--- config.mk ---
export PLATFORM = asap7
export DESIGN_NAME = wb_irq_ctrl
export DESIGN_NICKNAME = d
export VERILOG_FILES = /design/src/rtl/wb_irq_ctrl.sv
export SDC_FILE = /design/constraint.sdc
export NUM_CORES = 1
export LEC_CHECK = 0
export BUFFER_PORTS_ARGS = -buffer_cell BUFx2_ASAP7_75t_R
export CAP_MARGIN = 40
export CELL_PAD_IN_SITES_DETAIL_PLACEMENT = 0
export CELL_PAD_IN_SITES_GLOBAL_PLACEMENT = 1
export CORE_MARGIN = 1.2
export CORE_UTILIZATION = 42
export CORNER = TC
export CTS_CLUSTER_SIZE = 40
export DETAILED_ROUTE_END_ITERATION = 16
export GPL_ROUTABILITY_DRIVEN = 0
export PLACE_DENSITY_LB_ADDON = 0.12
export SLEW_MARGIN = 20
export SYNTH_ARGS = -nofsm -noshare
export SYNTH_HDL_FRONTEND = slang
export SYNTH_SLANG_ARGS = --single-unit
--- constraint.sdc ---
# times in ps, capacitances in fF
create_clock -name clk -period 350 [get_ports clk]
set_clock_uncertainty 5 [all_clocks]
set_input_delay 70 -clock clk [delete_from_list [all_inputs] [get_ports clk]]
set_output_delay 70 -clock clk [all_outputs]
set_load 2 [all_outputs]
--- src/rtl/wb_irq_ctrl.sv ---
// Wishbone-slave interrupt controller: synchronises N_IRQ device lines, latches them
// per channel in edge or level mode, and presents a masked, prioritised INT/CAUSE.
module wb_irq_ctrl #(
  parameter int          N_IRQ      = 8,
  parameter logic [31:0] CAUSE_BASE = 32'h0
) (
  input  logic             clk,
  input  logic             RSTN,
  input  logic             STB,
  input  logic             WE,
  input  logic [31:0]      ADDR,
  input  logic [31:0]      DAT_I,
  output logic [31:0]      DAT_O,
  output logic             ACK,
  input  logic [N_IRQ-1:0] irq_in,
  output logic             INT,
  output logic [31:0]      CAUSE
);

  typedef enum logic [1:0] {IDLE, ACKS, HOLD} bus_state_t;

  bus_state_t       state;
  logic [N_IRQ-1:0] s1, s2, s3;
  logic [N_IRQ-1:0] pending, mask, mode;
  logic [N_IRQ-1:0] wdat, w1c, force_set, rise, act;
  logic [2:0]       word;
  logic             wr;
  logic [31:0]      rd_data, winner;
  logic             unused_ok;

  assign word      = ADDR[4:2];
  assign wdat      = DAT_I[N_IRQ-1:0];
  assign wr        = (state == IDLE) && STB && WE;
  assign w1c       = (wr && word == 3'd0) ? wdat : '0;
  assign force_set = (wr && word == 3'd5) ? wdat : '0;
  assign rise      = s2 & ~s3;
  assign act       = pending & mask;
  assign unused_ok = ^{ADDR[31:5], ADDR[1:0], DAT_I};

  always_comb begin
    rd_data = '0;
    case (word)
      3'd0:    rd_data = 32'(pending);
      3'd1:    rd_data = 32'(mask);
      3'd2:    rd_data = 32'(mode);
      3'd3:    rd_data = {INT, CAUSE[30:0]};
      3'd4:    rd_data = 32'(s2);
      default: rd_data = '0;
    endcase
  end

  // Scan downwards so the lowest active index is the one left standing.
  always_comb begin
    winner = '0;
    for (int i = N_IRQ - 1; i >= 0; i--) begin
      if (act[i]) winner = 32'(i);
    end
  end

  // Edge channels: a rise or FORCE sets, W1C clears, set beats clear.
  // Level channels simply follow the synchronised line.
  always_ff @(posedge clk or negedge RSTN) begin
    if (!RSTN) begin
      s1      <= '0;
      s2      <= '0;
      s3      <= '0;
      pending <= '0;
      INT     <= 1'b0;
      CAUSE   <= '0;
    end else begin
      s1      <= irq_in;
      s2      <= s1;
      s3      <= s2;
      pending <= (mode & ((pending & ~w1c) | rise | force_set)) | (~mode & s2);
      INT     <= |act;
      CAUSE   <= (|act) ? CAUSE_BASE + winner : '0;
    end
  end

  // One ACK and one write commit per strobe; HOLD waits for the master to release STB.
  always_ff @(posedge clk or negedge RSTN) begin
    if (!RSTN) begin
      state <= IDLE;
      ACK   <= 1'b0;
      DAT_O <= '0;
      mask  <= '0;
      mode  <= '0;
    end else begin
      case (state)
        IDLE: begin
          ACK <= 1'b0;
          if (STB) begin
            state <= ACKS;
            ACK   <= 1'b1;
            DAT_O <= rd_data;
            if (WE) begin
              if (word == 3'd1) mask <= wdat;
              if (word == 3'd2) mode <= wdat;
            end
          end
        end
        ACKS: begin
          ACK   <= 1'b0;
          state <= HOLD;
        end
        HOLD: begin
          ACK <= 1'b0;
          if (!STB) state <= IDLE;
        end
        default: begin
          ACK   <= 1'b0;
          state <= IDLE;
        end
      endcase
    end
  end

endmodule

==> qor.csv <==
stage;metric;value;unit
route;vias;3218;
clocking;cts_tree;built;
grt;grtUsageTotal;6.926;%
floorplanning;initial_utilization;43.38;%
sta;worst_hold_slack;15.23;ps
clocking;insertion_delay;62;ps
synthesis;ys_warn_count;1;
place;dp_slack;64.75;ps
grt;grt_max_degree;42;
route;wirelength;963;um
setup_path;arrival;319;ps
synthesis;avgSynthCellArea;0.1416;um^2
clocking;ctsRootBufferMaster;BUFx4;
pwr;switching_share;35.19;%
sta;hold_violations;0;
sta;finalCriticalPeriod;279.1;ps
min_path;hp-class;in -> async;
layout;multi_input_area;17.01;um^2
floorplanning;die_area;173.8;um^2
clocking;cts_max_path_buffers;2;
synthesis;syn_area;48.84;um^2
pwr;seqPwrFrac;43.6;%
sta;fin_ws;70.88;ps
pwr;ir_drop;5.040;mV
synthesis;seq_area_frac_synth;49.67;%
floorplanning;die_y;13.18;um
layout;final_area;56.69;um^2
synthesis;netlist_instances;345;
layout;drive_gt1_share;27.06;%
setup_path;path_class;reg -> reg;
clocking;cts_sinks;64;
setup_path;crit_path_end_kind;register;
sta;grt_setup_unrepaired;false;
setup_path;critPathLaunchType;register;
place;dpl_cell_area;54.16;um^2
floorplanning;die_w;13.18;um
route;drcViolationCount;0;
layout;fillers;646;
floorplanning;rows;39;
setup_path;worstPathMaxFanout;14;
clocking;numCtsBuffers;9;
route;first_pass_iters;4;
synthesis;ys_ff_latch;64;
setup_path;worst_ep_required_time;390;ps
pwr;leakage;34.10;nW
pwr;p_comb_share;35.3;%
layout;syn_to_final_growth;16.06;%
grt;grt-ovfl-total;0;
grt;grt_pass1_vias;3040;
sta;finalSetupTns;0;ps
route;first_iter_violations;74;
pwr;p_sw;0.0002905;W
clocking;clk_pin_slew;22;ps
sta;finalCritPeriodShare;79.75;%
floorplanning;ios;142;
sta;tightest_slew;115.7;ps
layout;fin_nets;533;
place;port_buffers;36;
pwr;internal_power;0.0005349;W
status;status;completed;
clocking;cts_resized;0;
sta;setup_viol;0;
place;dp.cells;516;
layout;seqCellArea;24.26;um^2
floorplanning;core_area;112.6;um^2
layout;diodes;0;
sta;finalMaxSlewViolations;0;
clocking;htreeDepth;3;
job;cap_violations;0;
route;wl_per_cell;1.783;um
grt;grt_pass1_wl;1531;um
sta;fmax;3583;MHz
pwr;pwr-share-clk;21.1;%
synthesis;synth_cell_types;31;
route;vias_per_cell;5.959;
setup_path;rr_worst_depth;5;
place;hpwlAfterDp;710.8;um
layout;layout_common_cells;DFFASRHQNx1, TIEHIx1, TIELOx1;
layout;fin_cells;540;
sta;slew_headroom;63.85;%
route;detail-route-antenna-nets;0;
pwr;pwr_density_cell;14560;nW/um^2
-- metal layers --
metal / vias to the layer above / global-route usage, % / wire length [um]
M5: 0 / 3.204 / 53
M4: 54 / 2.778 / 79
M1: 1194 / - / -
M7: - / 0 / 0
M3: 199 / 12.75 / 438
M2: 1771 / 15.53 / 391
M6: 0 / 0 / 0
-- cell type report --
cell class                      instances  area share [%]
Timing Repair Buffer                   52           6.996
Clock buffer                           13           3.009
Clock inverter                          3          0.4115
Multi-Input combinational cell        166           30.02
Inverter                               48           3.807
Tie cell                              116           8.951
Tap cell                               78           4.012
Sequential cell                        64           42.80
-- worst max-delay path, stage by stage (launching register included) --
cell and delay [ps]:
DFFASRHQNx1 76, NAND3x2 27, OR5x1 64, BUFx3 42, NAND2x1 19, OA21x2 24
-- through the flow --
stage	total power, W	util [%]
global route	0.0008591	50.35
CTS	0.0008292	49.96
global placement	0.0006541	48.11
finish	0.0008255	50.35
detailed placement	0.0006569	48.11
floorplan	0.0006082	-
-- power groups by stage --
stage               logic (W)  clock network, W  registers, W
global placement     0.000288                 0      0.000366
finish               0.000292          0.000174      0.000360
CTS                  0.000292          0.000177      0.000360
detailed placement   0.000291                 0      0.000366
floorplan            0.000254                 0      0.000354
global route         0.000308          0.000185      0.000366
-- logic make-up after synthesis --
kind of cell,count (synthesis),synth area share (%)
buf+inv,113,15.31
simple gates,90,17.61
compound gates,76,17.22
flops,64,49.67
other cells,2,0.1791
-- state kept, by name, summed over array words and instances (netlist names) --
register / cells
INT: 1
state: 2
mask: 8
s3: 8
ACK: 1
s2: 8
pending: 8
DAT_O: 9
CAUSE: 3
s1: 8
mode: 8
-- worst paths after layout --
check	endpoint	from	slack, ps
setup reg to reg	mode[6]$_DFFE_PN0P_	state[1]$_DFFE_PN0P_	71
max in group asynchronous	mask[1]$_DFFE_PN0P_	RSTN	232
setup / recovery	mode[6]$_DFFE_PN0P_	state[1]$_DFFE_PN0P_	71
hold / removal	ACK$_DFF_PN0_	RSTN	15
hold reg to reg	s2[5]$_DFF_PN0_	s1[5]$_DFF_PN0_	41
min in group clk	s1[3]$_DFF_PN0_	irq_in[3]	19
-- what timing repair did --
item                                   CTS  global route
setup buffers                            0             0
endpoints found under the hold margin    2             6
hold buffers                             2             6
-- Yosys cell counts --
master	instances	share of area [%]
INVx1	45	4.0
OR3x1	18	3.2
NAND2x1	36	6.4
TIEHIx1	1	0.090
NAND2x2	1	0.30
BUFx4f	2	0.48
OAI21x1	11	2.6
AND2x2	7	1.3
OA21x2	29	6.1
BUFx6f	4	1.2
INVx2	2	0.24
OR2x2	5	0.90
NAND3x1	1	0.33
AND3x1	2	0.36
BUFx2	57	8.5
OR4x1	5	1.0
AOI22x1	4	1.2
DFFASRHQNx1	64	50
BUFx12f	1	0.54
NOR2x1	3	0.54
OA211x2	8	1.9
OR5x1	2	0.48
AND5x1	9	2.1
NAND3x2	1	0.60
OA222x2	1	0.36
INVx3	1	0.15
BUFx3	1	0.18
OA22x2	2	0.60
AO21x1	15	2.7
TIELOx1	1	0.090
OAI22x1	6	1.8
Note: power is estimated with default switching activity, not from simulation.
